This design was run with a modified .lib file in place of the original IHP SG13G2 PDK's. Gate delays, capacitances and power were changed (see the excerpt below), so these are not the results of the original IHP SG13G2. The PDK's .lef, .gds and wire RC files are unchanged.

[src/rtl/debounce_pkg.sv]
// Shared definitions for the key debouncer: FSM state encoding and counter widths.
package debounce_pkg;

    localparam int unsigned CNT_W  = 8;
    localparam int unsigned HOLD_W = 16;

    typedef enum logic [1:0] {
        StIdle           = 2'd0,
        StConfirmPress   = 2'd1,
        StPressed        = 2'd2,
        StConfirmRelease = 2'd3
    } deb_state_e;

endpackage

[src/rtl/edge_strobe.sv]
// Registers a level and emits a one-cycle pulse on each rising edge of it.
// The history flop resets to 0, so a level that is 1 straight out of reset
// produces one strobe on the first cycle.
module edge_strobe (
    input  logic clk,
    input  logic rst,
    input  logic level,
    output logic strobe
);

    logic level_q;

    // History flop for edge detection.
    always_ff @(posedge clk or posedge rst) begin
        if (rst) begin
            level_q <= 1'b0;
        end else begin
            level_q <= level;
        end
    end

    assign strobe = level & ~level_q;

endmodule

[src/rtl/key_debouncer.sv]
// Push-button debouncer: 2-flop synchronizer, sample strobes from the rising
// edges of clk_div, and a confirm-press/confirm-release FSM with registered
// level and press/release pulses.
// Optional long-press detection is compiled in with DEBOUNCE_LONG_PRESS_EN;
// without it long_pulse is tied to 0.
import debounce_pkg::*;

module key_debouncer #(
    parameter int unsigned STABLE_SAMPLES = 4,
    parameter int unsigned ACTIVE_LOW     = 1,
    parameter int unsigned LONG_SAMPLES   = 50
) (
    input  logic clk,
    input  logic rst,
    input  logic clk_div,
    input  logic btn_in,
    output logic btn_level,
    output logic press_pulse,
    output logic release_pulse,
    output logic long_pulse
);

    // Raw pin level when the key is not pressed.
    localparam logic INACTIVE_RAW = (ACTIVE_LOW != 0);
    localparam logic [CNT_W-1:0] CNT_LAST = CNT_W'(STABLE_SAMPLES - 1);

    logic       sync_1;
    logic       sync_2;
    logic       btn;
    logic       stb;
    deb_state_e state;
    logic [CNT_W-1:0] cnt;

    // Two-flop synchronizer for the asynchronous key pin.
    always_ff @(posedge clk or posedge rst) begin
        if (rst) begin
            sync_1 <= INACTIVE_RAW;
            sync_2 <= INACTIVE_RAW;
        end else begin
            sync_1 <= btn_in;
            sync_2 <= sync_1;
        end
    end

    // Normalised so that btn = 1 means pressed.
    assign btn = (ACTIVE_LOW != 0) ? ~sync_2 : sync_2;

    // clk_div is sampled as data; its rising edges become the sample strobes.
    edge_strobe u_clk_div_strobe (
        .clk    (clk),
        .rst    (rst),
        .level  (clk_div),
        .strobe (stb)
    );

`ifdef DEBOUNCE_LONG_PRESS_EN
    localparam logic [HOLD_W-1:0] HOLD_LAST = HOLD_W'(LONG_SAMPLES);
    logic [HOLD_W-1:0] hold_cnt;
`else
    logic unused_long_samples;
    assign unused_long_samples = (LONG_SAMPLES != 0);
    assign long_pulse = 1'b0;
`endif

    // Debounce FSM; advances only on strobes, outputs registered.
    always_ff @(posedge clk or posedge rst) begin
        if (rst) begin
            state         <= StIdle;
            cnt           <= '0;
            btn_level     <= 1'b0;
            press_pulse   <= 1'b0;
            release_pulse <= 1'b0;
`ifdef DEBOUNCE_LONG_PRESS_EN
            hold_cnt      <= '0;
            long_pulse    <= 1'b0;
`endif
        end else begin
            press_pulse   <= 1'b0;
            release_pulse <= 1'b0;
`ifdef DEBOUNCE_LONG_PRESS_EN
            long_pulse    <= 1'b0;
`endif
            if (stb) begin
                unique case (state)
                    StIdle: begin
                        if (btn) begin
                            state <= StConfirmPress;
                            cnt   <= CNT_W'(1);
                        end
                    end
                    StConfirmPress: begin
                        if (!btn) begin
                            state <= StIdle;
                            cnt   <= '0;
                        end else if (cnt == CNT_LAST) begin
                            state       <= StPressed;
                            cnt         <= '0;
                            press_pulse <= 1'b1;
                            btn_level   <= 1'b1;
`ifdef DEBOUNCE_LONG_PRESS_EN
                            hold_cnt    <= '0;
`endif
                        end else begin
                            cnt <= cnt + 1'b1;
                        end
                    end
                    StPressed: begin
`ifdef DEBOUNCE_LONG_PRESS_EN
                        // Saturating hold counter; fires once when it reaches the limit.
                        if (hold_cnt != HOLD_LAST) begin
                            hold_cnt <= hold_cnt + 1'b1;
                            if (hold_cnt == HOLD_LAST - 1'b1) begin
                                long_pulse <= 1'b1;
                            end
                        end
`endif
                        if (!btn) begin
                            state <= StConfirmRelease;
                            cnt   <= CNT_W'(1);
                        end
                    end
                    StConfirmRelease: begin
                        // A bounce back to PRESSED keeps hold_cnt.
                        if (btn) begin
                            state <= StPressed;
                            cnt   <= '0;
                        end else if (cnt == CNT_LAST) begin
                            state         <= StIdle;
                            cnt           <= '0;
                            release_pulse <= 1'b1;
                            btn_level     <= 1'b0;
                        end else begin
                            cnt <= cnt + 1'b1;
                        end
                    end
                endcase
            end
        end
    end

endmodule

[config.mk]
export PLATFORM = ihp-sg13g2
export DESIGN_NAME = key_debouncer
export DESIGN_NICKNAME = d
export VERILOG_FILES = /design/src/rtl/debounce_pkg.sv /design/src/rtl/edge_strobe.sv /design/src/rtl/key_debouncer.sv
export SDC_FILE = /design/constraint.sdc
export NUM_CORES = 1
export LEC_CHECK = 0
export BUFFER_PORTS_ARGS = -buffer_cell sg13g2_buf_1
export CAP_MARGIN = 40
export CORE_AREA = 18 18 81 84
export DETAILED_ROUTE_END_ITERATION = 10
export DIE_AREA = 0 0 99 102
export LIB_FILES = /design/modified/sg13g2_stdcell_typ_1p20V_25C.lib
export PLACE_DENSITY = 0.59
export SLEW_MARGIN = 20
export SYNTH_ARGS = -nofsm -noshare
export SYNTH_HDL_FRONTEND = slang
export SYNTH_SLANG_ARGS = --single-unit
[constraint.sdc]
create_clock -name clk -period 1.1 [get_ports clk]
set_input_delay 0.11 -clock clk [delete_from_list [all_inputs] [get_ports clk]]
set_output_delay 0.11 -clock clk [all_outputs]
set_load 0.005 [all_outputs]
[ihp-sg13g2_excerpts/config.mk]
# From ihp-sg13g2/config.mk (excerpt)
# A value set with ?= is a default, which the design's own settings replace.
export DONT_USE_CELLS += \
sg13g2_lgcp_1 \
sg13g2_sighold \
sg13g2_slgcp_1 \
sg13g2_dfrbp_2
export IO_PLACER_V ?= Metal2
export IO_PLACER_H ?= Metal3
export MIN_ROUTING_LAYER    ?= Metal2
export MAX_ROUTING_LAYER    ?= Metal5
[ihp-sg13g2_excerpts/tech.lef]
# From ihp-sg13g2/lef/sg13g2_tech.lef (excerpt)
LAYER Metal1
  TYPE ROUTING ;
  DIRECTION HORIZONTAL ;
  PITCH 0.42 ;
  WIDTH 0.16 ;
END Metal1
LAYER Metal2
  TYPE ROUTING ;
  DIRECTION VERTICAL ;
  PITCH 0.48 ;
  WIDTH 0.20 ;
END Metal2
LAYER Metal3
  TYPE ROUTING ;
  DIRECTION HORIZONTAL ;
  PITCH 0.42 ;
  WIDTH 0.20 ;
END Metal3
LAYER Metal4
  TYPE ROUTING ;
  DIRECTION VERTICAL ;
  PITCH 0.48 ;
  WIDTH 0.20 ;
END Metal4
LAYER Metal5
  TYPE ROUTING ;
  DIRECTION HORIZONTAL ;
  PITCH 0.42 ;
  WIDTH 0.20 ;
END Metal5
# From ihp-sg13g2/lef/sg13g2_stdcell.lef (excerpt)
SITE CoreSite
  CLASS CORE ;
  SIZE 0.48 BY 3.78 ;
END CoreSite
[ihp-sg13g2_excerpts/setRC.tcl]
# From ihp-sg13g2/setRC.tcl (excerpt)
# kohm/um and pF/um, for estimates until the routed wires are extracted.
set_layer_rc -layer Metal2 -resistance 2.53519E-03 -capacitance 1.69121E-04
set_layer_rc -layer Metal3 -resistance 1.54329E-03 -capacitance 1.82832E-04
set_layer_rc -layer Metal4 -resistance 6.31424E-04 -capacitance 1.66454E-04
set_layer_rc -layer Metal5 -resistance 6.84051E-04 -capacitance 8.57431E-05
set_wire_rc -signal -resistance 2.07259E-03 -capacitance 1.73072E-04
set_wire_rc -clock -resistance 2.48603E-03 -capacitance 1.44812E-04
[ihp-sg13g2_excerpts/modified/cells.lib]
/* modified .lib: these are not the original PDK's values */
/* An excerpt, not the whole library; the values are the modified ones that the flow read. Cells:
   for some kinds of gate, the type with the most total area after synthesis of run 1. Some cells of
   the worst setup path after synthesis of run 1 are included. Delay tables are given for some arcs
   of that path, cut to the rows and columns near its slews and loads. Where several tables fit an
   arc's edges, the slowest sets its delay; tables that set no delay on this path are left out. The
   other tables are samples, cut to their first index points. Everything else is left out. */
/* /design/modified/sg13g2_stdcell_typ_1p20V_25C.lib (modified) */
library (sg13g2_stdcell_typ_1p20V_25C) {
  delay_model : table_lookup;
  capacitive_load_unit (1,pf);
  leakage_power_unit : "1pW";
  time_unit : "1ns";
  voltage_unit : "1V";
  input_threshold_pct_fall : 50;
  input_threshold_pct_rise : 50;
  nom_voltage : 1.2;
  output_threshold_pct_fall : 50;
  output_threshold_pct_rise : 50;
  slew_lower_threshold_pct_fall : 20;
  slew_lower_threshold_pct_rise : 20;
  slew_upper_threshold_pct_fall : 80;
  slew_upper_threshold_pct_rise : 80;
  power_lut_template (POWER_7x7ds1) {
    variable_1 : input_transition_time;
    variable_2 : total_output_net_capacitance;
  }
  lu_table_template (TIMING_DELAY_7x7ds1) {
    variable_1 : input_net_transition;
    variable_2 : total_output_net_capacitance;
  }
  power_lut_template (passive_POWER_7x1ds1) {
    variable_1 : input_transition_time;
  }
  cell (sg13g2_a21oi_1) {
    area : 9.072;
    cell_leakage_power : 139.662;
    pin (Y) {
      direction : "output";
      function : "!((A1*A2)+B1)";
    }
    pin (A1) {
      direction : "input";
      capacitance : 0.00268239;
    }
    pin (A2) {
      direction : "input";
      capacitance : 0.00271405;
    }
    pin (B1) {
      direction : "input";
      capacitance : 0.00256168;
    }
  }
  cell (sg13g2_a22oi_1) {
    area : 10.8486;
    pin (Y) {
      direction : "output";
      function : "!((A1*A2)+(B1*B2))";
      timing () {
        related_pin : "B1";
        timing_sense : negative_unate;
        timing_type : combinational;
        when : "(A1 * !A2)";
        cell_rise (TIMING_DELAY_7x7ds1) {
          index_1 ("0.0186, 0.0966");
          index_2 ("0.001, 0.0234");
          values ( \
            "0.0661342, 0.219571", \
            "0.101609, 0.261263" \
          );
        }
      }
    }
    pin (A1) {
      direction : "input";
      capacitance : 0.00276221;
    }
    pin (A2) {
      direction : "input";
      capacitance : 0.00275516;
    }
    pin (B1) {
      direction : "input";
      capacitance : 0.0027037;
    }
    pin (B2) {
      direction : "input";
      capacitance : 0.0026837;
    }
  }
  cell (sg13g2_buf_1) {
    area : 7.2576;
    cell_leakage_power : 70.6029;
    pin (X) {
      direction : "output";
      function : "A";
      timing () {
        related_pin : "A";
        timing_sense : positive_unate;
        timing_type : combinational;
        cell_rise (TIMING_DELAY_7x7ds1) {
          index_1 ("0.0186, 0.0966");
          index_2 ("0.001, 0.0234, 0.039");
          values ( \
            "0.0412517, 0.0957114, 0.13188", \
            "0.0688687, 0.123859, 0.160086" \
          );
        }
      }
    }
    pin (A) {
      direction : "input";
      capacitance : 0.00221812;
    }
  }
  cell (sg13g2_dfrbpq_1) {
    area : 48.9888;
    cell_leakage_power : 382.887;
    pin (Q) {
      direction : "output";
      function : "IQ";
      timing () {
        related_pin : "CLK";
        timing_sense : non_unate;
        timing_type : rising_edge;
        cell_fall (TIMING_DELAY_7x7ds1) {
          index_1 ("0.0186, 0.0966, 0.174");
          index_2 ("0.001, 0.0234");
          values ( \
            "0.143485, 0.19448", \
            "0.178461, 0.229573", \
            "0.201975, 0.25306" \
          );
        }
      }
    }
    pin (CLK) {
      direction : "input";
      capacitance : 0.00271429;
      internal_power () {
        rise_power (passive_POWER_7x1ds1) {
          index_1 ("0.0186, 0.0966, 0.174");
          values ( \
            "0.0148027, 0.0142851, 0.0143204" \
          );
        }
      }
    }
    pin (D) {
      direction : "input";
      capacitance : 0.00139123;
    }
    pin (RESET_B) {
      direction : "input";
      capacitance : 0.00498493;
    }
    ff (IQ,IQN) {
      clear : "RESET_B'";
      clocked_on : "CLK";
      next_state : "D";
    }
  }
  cell (sg13g2_inv_1) {
    area : 5.4432;
    cell_leakage_power : 86.9444;
    pin (Y) {
      direction : "output";
      function : "!(A)";
      timing () {
        related_pin : "A";
        timing_sense : negative_unate;
        timing_type : combinational;
        cell_rise (TIMING_DELAY_7x7ds1) {
          index_1 ("0.0186, 0.0966");
          index_2 ("0.001, 0.0234");
          values ( \
            "0.0263228, 0.108668", \
            "0.0509868, 0.163045" \
          );
        }
      }
    }
    pin (A) {
      direction : "input";
      capacitance : 0.00260938;
    }
  }
  cell (sg13g2_nand2_1) {
    area : 7.2576;
    cell_leakage_power : 59.3093;
    pin (Y) {
      direction : "output";
      function : "!(A*B)";
      timing () {
        related_pin : "A";
        timing_sense : negative_unate;
        timing_type : combinational;
        cell_rise (TIMING_DELAY_7x7ds1) {
          index_1 ("0.0186, 0.0966, 0.174");
          index_2 ("0.001, 0.0234");
          values ( \
            "0.0188559, 0.072094", \
            "0.0362756, 0.107496", \
            "0.0449688, 0.135546" \
          );
        }
      }
      internal_power () {
        related_pin : "B";
        rise_power (POWER_7x7ds1) {
          index_1 ("0.0186, 0.0966");
          index_2 ("0.001, 0.0234");
          values ( \
            "0.00214833, 0.00231082", \
            "0.00198032, 0.00216089" \
          );
        }
      }
    }
    pin (A) {
      direction : "input";
      capacitance : 0.00253962;
    }
    pin (B) {
      direction : "input";
      capacitance : 0.00262075;
    }
  }
  cell (sg13g2_nor3_1) {
    area : 9.072;
    cell_leakage_power : 128.364;
    pin (Y) {
      direction : "output";
      function : "!(A+B+C)";
      timing () {
        related_pin : "A";
        timing_sense : negative_unate;
        timing_type : combinational;
        cell_rise (TIMING_DELAY_7x7ds1) {
          index_1 ("0.0186, 0.0966");
          index_2 ("0.001, 0.0234, 0.039");
          values ( \
            "0.0859786, 0.308674, 0.461599", \
            "0.114621, 0.339342, 0.492746" \
          );
        }
      }
    }
    pin (A) {
      direction : "input";
      capacitance : 0.00273999;
    }
    pin (B) {
      direction : "input";
      capacitance : 0.00275026;
    }
    pin (C) {
      direction : "input";
      capacitance : 0.00263787;
    }
  }
  cell (sg13g2_o21ai_1) {
    area : 9.072;
    cell_leakage_power : 88.648;
    pin (Y) {
      direction : "output";
      function : "!((A1+A2)*B1)";
      timing () {
        related_pin : "A1";
        timing_sense : negative_unate;
        timing_type : combinational;
        cell_rise (TIMING_DELAY_7x7ds1) {
          index_1 ("0.0186, 0.0966, 0.174");
          index_2 ("0.001, 0.0234");
          values ( \
            "0.0761993, 0.254935", \
            "0.108697, 0.291876", \
            "0.129828, 0.323492" \
          );
        }
      }
      internal_power () {
        related_pin : "B1";
        rise_power (POWER_7x7ds1) {
          index_1 ("0.0186, 0.0966");
          index_2 ("0.001, 0.0234");
          values ( \
            "0.00177792, 0.00231708", \
            "0.00161691, 0.00206929" \
          );
        }
      }
    }
    pin (A1) {
      direction : "input";
      capacitance : 0.00384357;
    }
    pin (A2) {
      direction : "input";
      capacitance : 0.00380828;
    }
    pin (B1) {
      direction : "input";
      capacitance : 0.00365898;
    }
  }
  cell (sg13g2_or2_1) {
    area : 9.072;
    pin (X) {
      direction : "output";
      function : "(A+B)";
      timing () {
        related_pin : "B";
        timing_sense : positive_unate;
        timing_type : combinational;
        cell_fall (TIMING_DELAY_7x7ds1) {
          index_1 ("0.0186, 0.0966");
          index_2 ("0.001, 0.0234");
          values ( \
            "0.0946179, 0.165875", \
            "0.129775, 0.201983" \
          );
        }
      }
    }
    pin (A) {
      direction : "input";
      capacitance : 0.00222187;
    }
    pin (B) {
      direction : "input";
      capacitance : 0.00206741;
    }
  }
  cell (sg13g2_or4_1) {
    area : 14.5152;
    cell_leakage_power : 125.35;
    pin (X) {
      direction : "output";
      function : "(A+B+C+D)";
      timing () {
        related_pin : "B";
        timing_sense : positive_unate;
        timing_type : combinational;
        cell_fall (TIMING_DELAY_7x7ds1) {
          index_1 ("0.0186, 0.0966");
          index_2 ("0.001, 0.0234");
          values ( \
            "0.199458, 0.295084", \
            "0.228636, 0.324435" \
          );
        }
      }
      timing () {
        related_pin : "C";
        timing_sense : positive_unate;
        timing_type : combinational;
        cell_fall (TIMING_DELAY_7x7ds1) {
          index_1 ("0.0186, 0.0966");
          index_2 ("0.001, 0.0234, 0.039");
          values ( \
            "0.182862, 0.278165, 0.324139", \
            "0.211052, 0.307057, 0.352845" \
          );
        }
      }
    }
    pin (A) {
      direction : "input";
      capacitance : 0.00232906;
    }
    pin (B) {
      direction : "input";
      capacitance : 0.00224744;
    }
    pin (C) {
      direction : "input";
      capacitance : 0.00221795;
    }
    pin (D) {
      direction : "input";
      capacitance : 0.00214406;
    }
  }
  cell (sg13g2_tielo) {
    area : 7.2576;
    cell_leakage_power : 46.8569;
    pin (L_LO) {
      direction : "output";
      function : "0";
    }
  }
  cell (sg13g2_xor2_1) {
    area : 14.5152;
    cell_leakage_power : 182.969;
    pin (X) {
      direction : "output";
      function : "(A^B)";
      timing () {
        related_pin : "A";
        timing_sense : non_unate;
        timing_type : combinational;
        cell_rise (TIMING_DELAY_7x7ds1) {
          index_1 ("0.0186, 0.0966");
          index_2 ("0.001, 0.0234");
          values ( \
            "0.0540281, 0.175414", \
            "0.0803524, 0.205866" \
          );
        }
      }
    }
    pin (A) {
      direction : "input";
      capacitance : 0.00574527;
    }
    pin (B) {
      direction : "input";
      capacitance : 0.00513561;
    }
  }
}
(results with the modified .lib)
[Yosys cells after proc, flatten, opt, wreduce, memory -nomap -nowiden]
Cells that the tools add are included.
Word-level totals
  memory bits (read-only): 0
  word-level logic and storage cells: 53
  memories: 0
  flip-flop bits (word level): 16
  bits in writable memories: 0
  bits in latches: 0
Cells by class
  magnitude comparators: 0
  equality and inequality tests: 12
  add/subtract/negate cells: 1
  bitwise operators: 2
  shifts and indexed selects: 0
  muxes and demuxes: 25
  divide/modulo/power cells: 0
  reduce and logical (&&, ||, !) cells: 5
  multiply operators: 0
Operators by type and width (number)
  8-bit 2-to-1 mux: 5
  8-bit case mux with 4 select lines: 1
  2-bit 2-to-1 mux: 6
  2-bit != test (second input constant): 6
  1-bit 2-to-1 mux: 11
  8-bit by 1-bit adder with 8-bit output (second input constant): 1
  8-bit by 2-bit equality test with 1-bit output (second input constant): 1
  2-bit case mux with 4 select lines: 1
  3-bit != test (second input constant): 2
  6-bit AND reduction: 1
  5-bit AND reduction: 1
  2-bit equality test (second input constant): 2
  3-bit AND reduction: 1
  2-bit by 1-bit equality test with 1-bit output (second input constant): 1
  2-bit logical NOT: 1
  1-bit case mux with 2 select lines: 1
  2-bit nonzero test: 1
  1-bit AND: 1
  1-bit NOT: 1

[Logic depth before layout (Yosys ltp)]
Gate-level depths: netlist of run 1.
  depth after elaboration: 5
  gate-level depth with buffers: 5
  gate-level depth less buffers: 4

[By module]
A second synthesis of run 1 with hierarchy kept.
Second synthesis, totals
  cells, all modules: 85
  area total of the unflattened synthesis: 1433.4 um^2
Modules (own cells, without submodules)
  key_debouncer: area each 1366.2 um^2, cells an instance 82, instances 1, sequential area each 734.8 um^2
  edge_strobe: area each 67.1 um^2, cells an instance 3, instances 1, sequential area each 49.0 um^2

[Worst setup path before layout of run 1]
Ideal clock, no wire load.
  path type: reg2reg
  start point: reg cnt[4]
  end point: reg btn_level
  arrival: 862 ps
  cell stages (with the launch flop): 5
  setup slack: 117 ps
  period minus slack after synthesis: 983 ps
  data required time: 979 ps
  setup time: 121 ps
  cells stage by stage: dfrbpq_1 or4_1 or4_1 or2_1 a22oi_1
On the way
  cells in the longest elaborated chain, start to end: 3
  elaborated cells between the ends (all ways): 4
Ends and longest elaborated chain
  start: declaration: RTL line key_debouncer.sv:32  | logic [CNT_W-1:0] cnt;
  start signal: assignment: RTL line key_debouncer.sv:104  | cnt <= cnt + 1'b1;
  start signal: assignment: RTL line key_debouncer.sv:133  | cnt <= cnt + 1'b1;
  8-bit by 2-bit equality test with 1-bit output *: RTL line key_debouncer.sv:95, key_debouncer.sv:127
  2-bit != test (no line)
  6-bit AND reduction (no line) *
  end signal: assignment: RTL line key_debouncer.sv:70  | btn_level <= 1'b0;
  end signal: assignment: RTL line key_debouncer.sv:99  | btn_level <= 1'b1;
  end signal: assignment: RTL line key_debouncer.sv:131  | btn_level <= 1'b0;
  end: declaration: RTL line key_debouncer.sv:17  | output logic btn_level,
Every way passes the cells marked *; elsewhere a longest branch is shown, timed or not.
A chain may end at the register's enable or synchronous reset.

[Worst setup path in the final report of run 1]
  start point: reg cnt[3]
  end point: reg btn_level
The elaborated chain is that of the path after synthesis.

[Use of the excerpt's cells after synthesis of run 1]
Instances and area
  dfrbpq_1: number 16, area of all instances 783.8 um^2
  o21ai_1: number 11, area of all instances 99.8 um^2
  nand2_1: number 13, area of all instances 94.3 um^2
  or4_1: number 4, area of all instances 58.1 um^2
  a21oi_1: number 6, area of all instances 54.4 um^2
  nor3_1: number 6, area of all instances 54.4 um^2
  inv_1: number 8, area of all instances 43.5 um^2
  a22oi_1: number 2, area of all instances 21.7 um^2
  or2_1: number 2, area of all instances 18.1 um^2
  buf_1: number 2, area of all instances 14.5 um^2
  xor2_1: number 1, area of all instances 14.5 um^2
  tielo: number 1, area of all instances 7.3 um^2
  other types (9): number 12, area of all instances 127.0 um^2
  total: number 84, area of all instances 1391.6 um^2

[Slew, load and delay along the worst setup path after synthesis of run 1]
Ideal clock, no wire load.
Start of the path
  path type: reg2reg
  launch clock arrival: 0.0000 ns
Arcs
  dfrbpq_1: timing arc CLK to Q, edges rise to fall, input slew 0.0000 ns, load capacitance 0.0178 pF, cell delay 0.1734 ns, arrival at the output 0.1734 ns
  or4_1: timing arc B to X, edges fall to fall, input slew 0.0583 ns, load capacitance 0.0042 pF, cell delay 0.2279 ns, arrival at the output 0.4013 ns
  or4_1: timing arc C to X, edges fall to fall, input slew 0.0505 ns, load capacitance 0.0133 pF, cell delay 0.2467 ns, arrival at the output 0.6481 ns
  or2_1: timing arc B to X, edges fall to fall, input slew 0.0824 ns, load capacitance 0.0051 pF, cell delay 0.1365 ns, arrival at the output 0.7846 ns
  a22oi_1: timing arc B1 to Y, edges fall to rise, input slew 0.0386 ns, load capacitance 0.0014 pF, cell delay 0.0779 ns, arrival at the output 0.8624 ns
At the end point
  arrival: 0.8624 ns
  data required time: 0.9791 ns
  setup slack: 0.1166 ns

(results with the modified .lib)
==> results.tsv, run 1 <==
metric	value	unit
minimum period implied by the final worst setup slack	1.02	ns
crit path DAT	1.04	ns
Mapped Nets	88	
Die ar.	10100	µm²
Slew Limit Fails	0	
Reg2Reg Depth	4	
Peak Freq	0.985	GHz
Worst-path clk slew	0.04	ns
Ys Warns	1	
H-tree depth	2	
Final Instance Area	1520	µm²
# diodes	0	
Mapped Area	1390	µm²
DRC viols	0	
Leakage Power	130	nW
GRT Util Overall	3.47	%
slew of the pin with the lowest slew margin	0.227	ns
clk buf depth	2	
syn_area_per_cell	16.6	µm²
Ports	8	
Metal4 wire length	13	µm
area of the core	4010	µm²
TritonCTS buffer count	5	
IO buf count	6	
Worst VDD drop	0.00611	V
DP Area	1470	µm²
DR iter-0 viols	58	
element type at the critical path start	register	
worst skew pair latency	0.15	ns
largest area contributor in the netlist	dfrbpq_1	
gpl congestion	0.467	
final setup vio count	0	
unique cell type count in the Yosys netlist	21	
status	finished, final reports clean	
crit path kind	register to register	
final net count	106	
largest net degree at the start of global routing	9	
Initial Util	34.7	%
Root Driver	buf_2	
register area share after synthesis	56.3	%
die height	102	µm
area delta synth->final	9.39	%
Mapped Cells	84	
DP HPWL	1.52	mm
Worst R2R End	btn_level	
setup TNS	0	ns
initial antenna violation count	0	
CTS tree	done	
share of cells above drive strength 1	9.00	%
worst endpoint required time	1.12	ns
post-route antenna net violation count	0	
worst-case clock skew	0.00417	ns
top area cells in the synthesized netlist	dfrbpq_1 56%, o21ai_1 7.2%, nand2_1 6.8%	
Die W	99	µm
r2r startpoint	cnt[3]	
DR WL/cell	21.1	µm
Metal3 Routed Length	972	µm
DRT Wirelength	2.11	mm
CTS Hold Bufs	0	
DR vias	616	
first-pass GRT wire length	3.61	mm
Pre-antenna DRT Iters	4	
max-fanout violation count	0	
Tapcells	0	
RSZ-0062 raised after global routing	false	
Worst Setup SP	cnt[3]	
CP Max Fanout	5	
fill count	260	
Yosys reg bits	16	
GR Overflow Total	0	
hold crit path type	input pin to register	
reg2reg setup slack	0.08	ns
worst setup path end	btn_level	
vias in the first global route	595	
Site Rows	17	
via-per-instance ratio	6.16	
Max Cap Violations	0	
post-synth top area share	56.3	%
worst hold slack	0.0610	ns
max_slew headroom	91.0	%
Metal2 wire length	1.13	mm
Design Power	1.98	mW
period utilization	92.3	%
clock tree sinks	16	
Power Dens Cells	1300	nW/µm²
CP Capture Type	register	
Final Hold Viols	0	
==> cells by family after synthesis <==
family | count (synthesis) | share of synthesized area [%]
XOR/XNOR | 1 | 1.04
other | 1 | 0.522
buffers and inverters | 10 | 4.17
AO/OA/AOI/OAI | 21 | 14.5
AND/OR/NAND/NOR | 35 | 23.5
flip-flops | 16 | 56.3
==> critical path, cell delays in order, from the launching register on <==
cell and delay (ns):
dfrbpq_1 0.19, or4_1 0.23, or4_1 0.24, or2_1 0.15
a22oi_1 0.08
==> report_power, final <==
group	internal [mW]	total, mW	switching [mW]
combinational	0.155	0.309	0.154
sequential	1.33	1.42	0.0937
clock	0.130	0.250	0.120
==> cell usage in the layout, fill, tap and decap left out <==
cell      count
a22oi_1       2
xor2_1        1
or2_1         2
nor2_1        1
a21o_1        2
buf_2         6
nand2b_1      1
dfrbpq_1     14
nor2b_1       1
inv_1         8
nor4_1        1
dfrbpq_2      2
nand3b_1      2
or2_2         1
or4_1         4
nor3_1        6
nand4_1       1
a21oi_1       6
tielo         1
nand2_1      13
nand3_1       2
o21ai_1      11
buf_1        12
==> routing by layer <==
layer / track usage, % / part of all wire (%) / up-vias
Metal1: - / - / 333
Metal2: 9.07 / 53 / 279
Metal3: 5.20 / 46 / 4
Metal4: 0 / 0.61 / 0
Metal5: 0 / 0 / -
==> metrics by stage <==
stage	util (%)	cells	setup slack, ns
final	38.0	100	0.0845
after global routing	38.0	100	0.000607
after CTS	37.8	100	0.0500
after detailed placement	36.7	95	0.0652
after global placement	36.7	95	0.0862
after floorplan	-	84	0.117
==> registers in the layout, summed over array words and instances (netlist names) <==
signal,cells
u_clk_div_strobe.level_q,1
btn_level,1
cnt,8
sync_1,1
press_pulse,1
state,2
sync_2,1
release_pulse,1
==> worst min path at each step <==
stage | endpoint | depth (start not counted) | slack (ns) | startpoint
after global placement | sync_2 | 0 | 0.17 | sync_1
after floorplan | u_clk_div_strobe.level_q | 0 | 0.14 | clk_div
final | u_clk_div_strobe.level_q | 1 | 0.06 | clk_div
after CTS | u_clk_div_strobe.level_q | 1 | 0.06 | clk_div
after detailed placement | sync_2 | 0 | 0.17 | sync_1
after global routing | u_clk_div_strobe.level_q | 1 | 0.05 | clk_div
==> synthesized netlist by cell type <==
master and count:
a21o_1 2, a21oi_1 6, a22oi_1 2, buf_1 2
dfrbpq_1 16, inv_1 8, nand2_1 13, nand2b_1 1
nand3_1 2, nand3b_1 2, nand4_1 1, nor2_1 1
nor2b_1 1, nor3_1 6, nor4_1 1, o21ai_1 11
or2_1 2, or2_2 1, or4_1 4, tielo 1
xor2_1 1
==> layout make-up <==
| class | instances | area [µm²] | share of cell area, % |
|---|---|---|---|
| Inverter | 8 | 43.5 | 2.86 |
| Multi-Input combinational cell | 57 | 543 | 35.6 |
| Timing Repair Buffer | 13 | 96.2 | 6.32 |
| Clock buffer | 5 | 45.4 | 2.98 |
| Tie cell | 1 | 7.26 | 0.477 |
| Sequential cell | 16 | 787 | 51.7 |
==> repair_timing <==
| item | CTS | global route |
|---|---|---|
| setup buffers | 0 | 0 |
| gates resized for setup | 0 | 3 |
| endpoints found under the setup margin | 0 | 2 |
Note: power is estimated with default switching activity, not from simulation.
==> run 2, diff against run 1 <==
--- a/config.mk
+++ b/config.mk
@@ -6,4 +6,5 @@
 export NUM_CORES = 1
 export LEC_CHECK = 0
+export ABC_AREA = 1
 export BUFFER_PORTS_ARGS = -buffer_cell sg13g2_buf_1
 export CAP_MARGIN = 40
@@ -12,5 +13,5 @@
 export DIE_AREA = 0 0 99 102
 export LIB_FILES = /design/modified/sg13g2_stdcell_typ_1p20V_25C.lib
-export PLACE_DENSITY = 0.59
+export PLACE_DENSITY = 0.61
 export SLEW_MARGIN = 20
 export SYNTH_ARGS = -nofsm -noshare
==> constraint.sdc (replaced) <==
create_clock -name clk -period 1.1 [get_ports clk]
set_input_delay 0.11 -clock clk [delete_from_list [all_inputs] [get_ports clk]]
set_output_delay 0.11 -clock clk [all_outputs]
set_load 0.05 [all_outputs]
(results with the modified .lib)
==> run 2 against run 1 <==
First-iteration DRC count decreased by 24%. Critical endpoint is now cnt[6]. Worst hold slack got worse by 0.017 ns. Worst setup slack better by 0.21 ns. Clock skew is 0.00086 ns lower. Die area unchanged. Final cell count up 14%. Sequential cell count did not move. Utilization rose by 1.4 points. Count of clock-buffer cells in the layout unchanged. Global-route usage shrank 0.32 points. Via count is 3.7% lower. Clock power hardly changed. Highest routed layer unchanged.
==> results.tsv, run 2 <==
metric	value	unit
reg2reg setup slack	0.30	ns
gpl congestion	0.467	
Ys Warns	1	
crit path kind	register to register	
clock share of power	13.6	%
Worst R2R End	cnt[6]	
hold crit path type	input pin to register	
worst setup margin	0.296	ns
DRT Wirelength	1.90	mm
vias in the first global route	576	
die height	102	µm
DP Area	1530	µm²
Mapped Area	1480	µm²
DR vias	593	
Internal	1.47	mW
main flop type after synthesis	dfrbpq_1	
Metal4 wire length	68	µm
top layer in use	Metal4	
unique cell type count in the Yosys netlist	19	
DRC viols	0	
RSZ-0062 raised after global routing	false	
Simple-Gate Fraction of Synth Area	33.0	%
Root Driver	buf_2	
Final Instance Area	1580	µm²
Tapcells	0	
final setup vio count	0	
postcts setup bufs	0	
Biggest register	cnt	
Metal2 wire length	1.07	mm
worst skew pair latency	0.14	ns
final net count	120	
Largest register FFs	8	
Reg2Reg Depth	10	
post-synth top area share	53.1	%
CP Capture Type	register	
crit path DAT	0.84	ns
Peak Freq	1.24	GHz
Mapped Cells	101	
Yosys reg bits	16	
Power Dens Cells	1160	nW/µm²
via-per-instance ratio	5.20	
worst endpoint required time	1.14	ns
Die ar.	10100	µm²
period utilization	73.1	%
largest net degree at the start of global routing	9	
syn_area_per_cell	14.6	µm²
IO buf count	6	
Max Cap Violations	0	
post-synthesis compound-gate area fraction	2.46	%
GR Overflow Total	0	
Sw Pwr	350	µW
worst setup path end	cnt[6]	
Initial Util	36.8	%
max_slew headroom	92.7	%
DP Worst Slack	0.286	ns
element type at the critical path start	register	
Pre-antenna DRT Iters	4	
DR WL/cell	16.7	µm
slew of the pin with the lowest slew margin	0.182	ns
DR iter-0 viols	44	
count leader, synth	nand2_1	
Mapped Nets	105	
clk buf depth	2	
CP Max Fanout	8	
worst hold slack	0.0444	ns
register area share after synthesis	53.1	%
Site Rows	17	
sequential power share	70.0	%
# diodes	0	
synth cell count leaders	26 x nand2_1, 16 x dfrbpq_1, 15 x inv_1, 7 x nor2_1	
status	finished, final reports clean	
max-fanout violation count	0	
worst-case clock skew	0.00330	ns
Gate power share	16.4	%
Final Hold Viols	0	
largest family of logic cells by synthesized area	simple AND/OR/NAND/NOR gates	
most frequent cells in the layout	26 x nand2_1, 16 x dfrbpq_1, 15 x inv_1	
CTS resizes	0	
top area cells in the synthesized netlist	dfrbpq_1 53%, nand2_1 13%, inv_1 5.5%	
Sw Ratio	19.2	%
mux share of post-synthesis cell area	0	%
Worst VDD drop	0.00784	V
Slew Limit Fails	0	
area of the core	4010	µm²
Regs by FF count	cnt x8, state x2	
Worst-path clk slew	0.04	ns
H-tree depth	2	
first-pass GRT wire length	3.23	mm
Leakage Power	127	nW
Ports	8	
Die W	99	µm
Metal3 Routed Length	761	µm
TritonCTS buffer count	5	
GRT Util Overall	3.15	%
minimum period implied by the final worst setup slack	0.804	ns
share of cells above drive strength 1	14.9	%
DP HPWL	1.52	mm
r2r startpoint	state[1]	
initial antenna violation count	0	
CTS Hold Bufs	0	
area delta synth->final	7.01	%
setup TNS	0	ns
clock tree sinks	16	
post-route antenna net violation count	0	
largest area contributor in the netlist	dfrbpq_1	
CTS tree	done	
xor/xnor share of the synthesized area	2.95	%
Worst Setup SP	state[1]	
commonest non-fill, non-tap cell in the layout	nand2_1	
-- run 2: cell count changes in the layout (fill, tap and decap cells not counted), sizes merged, moves of 5 or more --
cell   change
nand2     +19
inv       +11
o21ai     -10
nor2       +7
nor3       -5
-- run 2: cell families (layout without fill, tap and decap cells) --
logic type             after synthesis  after routing
AO/OA/AOI/OAI                        4              4
XOR/XNOR                             3              3
buffers and inverters               20             33
flip-flops                          16             16
other                                1              1
AND/OR/NAND/NOR                     57             57
-- run 2: cell type report --
type	count	area, µm²
Clock buffer	5	45.4
Fill cell	262	2430
Inverter	19	111
Multi-Input combinational cell	64	566
Sequential cell	16	784
Tie cell	1	7.26
Timing Repair Buffer	9	65.3
-- run 2: layer usage --
layer	vias up	GRT usage, %
Metal1	344	-
Metal3	9	4.76
Metal4	0	0
Metal2	240	8.18
Metal5	-	0
-- run 2: critical path, stage by stage (launching register included) --
cell,delay [ns]
dfrbpq_1,0.18
inv_1,0.06
nand2_1,0.05
nand2_1,0.04
nand2_2,0.05
nand2_2,0.03
buf_1,0.11
nand3_1,0.07
nand2_1,0.04
nand2_2,0.04
inv_2,0.03
-- run 2: worst min path at each step --
stage / from / to / slack, ns / cells after the start
global placement: sync_1 / sync_2 / 0.17 / 0
detailed placement: sync_1 / sync_2 / 0.17 / 0
CTS: clk_div / u_clk_div_strobe.level_q / 0.04 / 1
global route: clk_div / u_clk_div_strobe.level_q / 0.03 / 1
finish: clk_div / u_clk_div_strobe.level_q / 0.04 / 1
floorplan: clk_div / u_clk_div_strobe.level_q / 0.14 / 0
-- run 2: power by group through the flow --
stage | Sequential, mW | Clock [mW] | Combinational, mW
after CTS | 1.28 | 0.260 | 0.304
after global placement | 1.29 | 0 | 0.298
after floorplan | 1.31 | 0 | 0.207
after global routing | 1.28 | 0.284 | 0.347
after detailed placement | 1.29 | 0 | 0.300
final | 1.28 | 0.248 | 0.298
-- run 2: metrics by stage --
stage                     std cells  utilization [%]  power, mW
after global routing            114             39.4       1.91
after floorplan                 101                -       1.52
after CTS                       114             39.4       1.84
final                           114             39.4       1.82
after detailed placement        109             38.2       1.59
after global placement          109             38.2       1.58
==> run 3, diff against run 2 <==
- clock period: 1.1 -> 0.8 ns (I/O delays scaled with it)
(results with the modified .lib)
==> run 3 against run 2 <==
Sequential share of layout area shrank 3.0 points. First-iteration DRC count is 86% higher. Critical path depth decreased by 4. Highest routed layer unchanged.
==> results.tsv, run 3 (same netlist as run 2, synthesis figures left out) <==
metric	value	unit
status	finished, final reports clean	
max_slew headroom	92.7	%
DR iter-0 viols	82	
clock share of power	12.7	%
Final Hold Viols	0	
sequential power share	66.9	%
Internal	2.13	mW
clk buf depth	2	
crit-path cells	nor2_1 > nand3b_1 > nand2b_1 > nand2_2 > nand3_1 > nand2_1	
share of cells above drive strength 1	26.2	%
Power Dens Cells	1560	nW/µm²
final net count	132	
first-pass GRT wire length	3.67	mm
vias in the first global route	645	
area of the core	4010	µm²
largest net degree at the start of global routing	9	
area delta synth->final	15.6	%
Ports	8	
Gate power share	20.4	%
post-route antenna net violation count	0	
worst skew pair latency	0.14	ns
CP Max Fanout	4	
CP Capture Type	register	
Leakage Power	119	nW
Worst-path clk slew	0.04	ns
H-tree depth	2	
element type at the critical path start	register	
worst-case clock skew	0.00284	ns
# diodes	0	
DR vias	644	
setup TNS	0	ns
Root Driver	buf_2	
fill count	266	
Worst VDD drop	0.0140	V
DP HPWL	1.66	mm
DRT Wirelength	2.22	mm
Initial Util	36.8	%
Die ar.	10100	µm²
hold crit path type	input pin to register	
period utilization	94.9	%
DP Area	1540	µm²
Slew Limit Fails	0	
Worst path max stage delay	0.19	ns
final setup vio count	0	
placed insts	110	
Sw Ratio	19.8	%
Biggest register	cnt	
Tapcells	0	
slew of the pin with the lowest slew margin	0.184	ns
most frequent cells in the layout	20 x nand2_1, 20 x buf_1, 13 x inv_1	
Regs by FF count	cnt x8, state x2	
gpl congestion	0.469	
worst hold slack	0.0162	ns
GRT Util Overall	3.55	%
Max Cap Violations	0	
initial antenna violation count	0	
CTS tree	done	
Site Rows	17	
crit path DAT	0.80	ns
GR Overflow Total	0	
Design Power	2.66	mW
IO buf count	6	
clock tree sinks	16	
DR WL/cell	17.6	µm
Largest register FFs	8	
Die W	99	µm
max-fanout violation count	0	
TritonCTS buffer count	5	
Sw Pwr	528	µW
via-per-instance ratio	5.11	
die height	102	µm
Peak Freq	1.32	GHz
worst endpoint required time	0.84	ns
RSZ-0062 raised after global routing	true	
crit path max-delay cell type	dfrbpq_1	
DRC viols	0	
CTS Hold Bufs	0	
Final Instance Area	1710	µm²
Final Non-Filler Cells	126	
minimum period implied by the final worst setup slack	0.759	ns
Pre-antenna DRT Iters	4	
crit path kind	register to register	
-- run 3: cell types whose count changed in the layout (fill, tap and decap cells not counted), moves of 2 or more --
cell	delta
dfrbpq_1	-7
inv_1	-2
dfrbpq_2	+7
buf_1	+11
nand2_2	+6
nand2_1	-6
inv_2	+2
-- run 3: path summary, 6_finish.rpt --
kind | from | slack [ns] | end | cells past startpoint
hold / removal | clk_div | 0.02 | u_clk_div_strobe.level_q | 1
setup / recovery | cnt[4] | 0.04 | state[1] | 6
setup reg to reg | cnt[4] | 0.04 | state[1] | 6
min in group asynchronous | rst | 0.15 | sync_1 | 2
hold reg to reg | sync_1 | 0.18 | sync_2 | 0
max in group asynchronous | rst | 0.43 | cnt[7] | 3
-- run 3: layout make-up --
cell class | count | area (µm²) | share of cell area, %
clock buffers | 5 | 45.4 | 2.66
inverters | 19 | 114 | 6.70
multi-input cells | 64 | 588 | 34.5
flip-flops and latches | 16 | 797 | 46.7
tie cells | 1 | 7.26 | 0.426
repair buffers | 21 | 154 | 9.04
-- run 3: layer usage --
metal / wire length, µm / vias up / global-route usage (%) / part of all wire [%]
Metal1: - / 369 / - / -
Metal2: 1350 / 268 / 9.40 / 61
Metal3: 831 / 7 / 5.20 / 37
Metal4: 38 / 0 / 0 / 1.7
Metal5: 0 / - / 0 / 0
-- run 3: repair_timing --
action / in CTS / in global routing
setup buffers: 0 / 11
resized for setup: 0 / 16
setup endpoints to repair: 0 / 12
-- run 3: per-stage QoR --
| stage | utilization [%] | setup slack, ns |
|---|---|---|
| floorplan | - | 0.119 |
| CTS | 39.5 | 0.0186 |
| global placement | 38.4 | 0.0525 |
| finish | 42.5 | 0.0411 |
| detailed placement | 38.4 | 0.0355 |
| global route | 42.5 | -0.0594 |
-- run 3: worst max-delay path, delay by kind of cell, from the launching register on --
family	cells	cell delay, ns
flops	1	0.19
simple gates	6	0.46
-- run 3: power groups by stage --
stage                     combinational, mW  clock, mW  sequential [mW]
after floorplan                       0.285          0             1.80
after global placement                0.410          0             1.78
after detailed placement              0.419          0             1.78
after CTS                             0.421      0.351             1.76
after global routing                  0.605      0.393             1.79
final                                 0.542      0.338             1.78
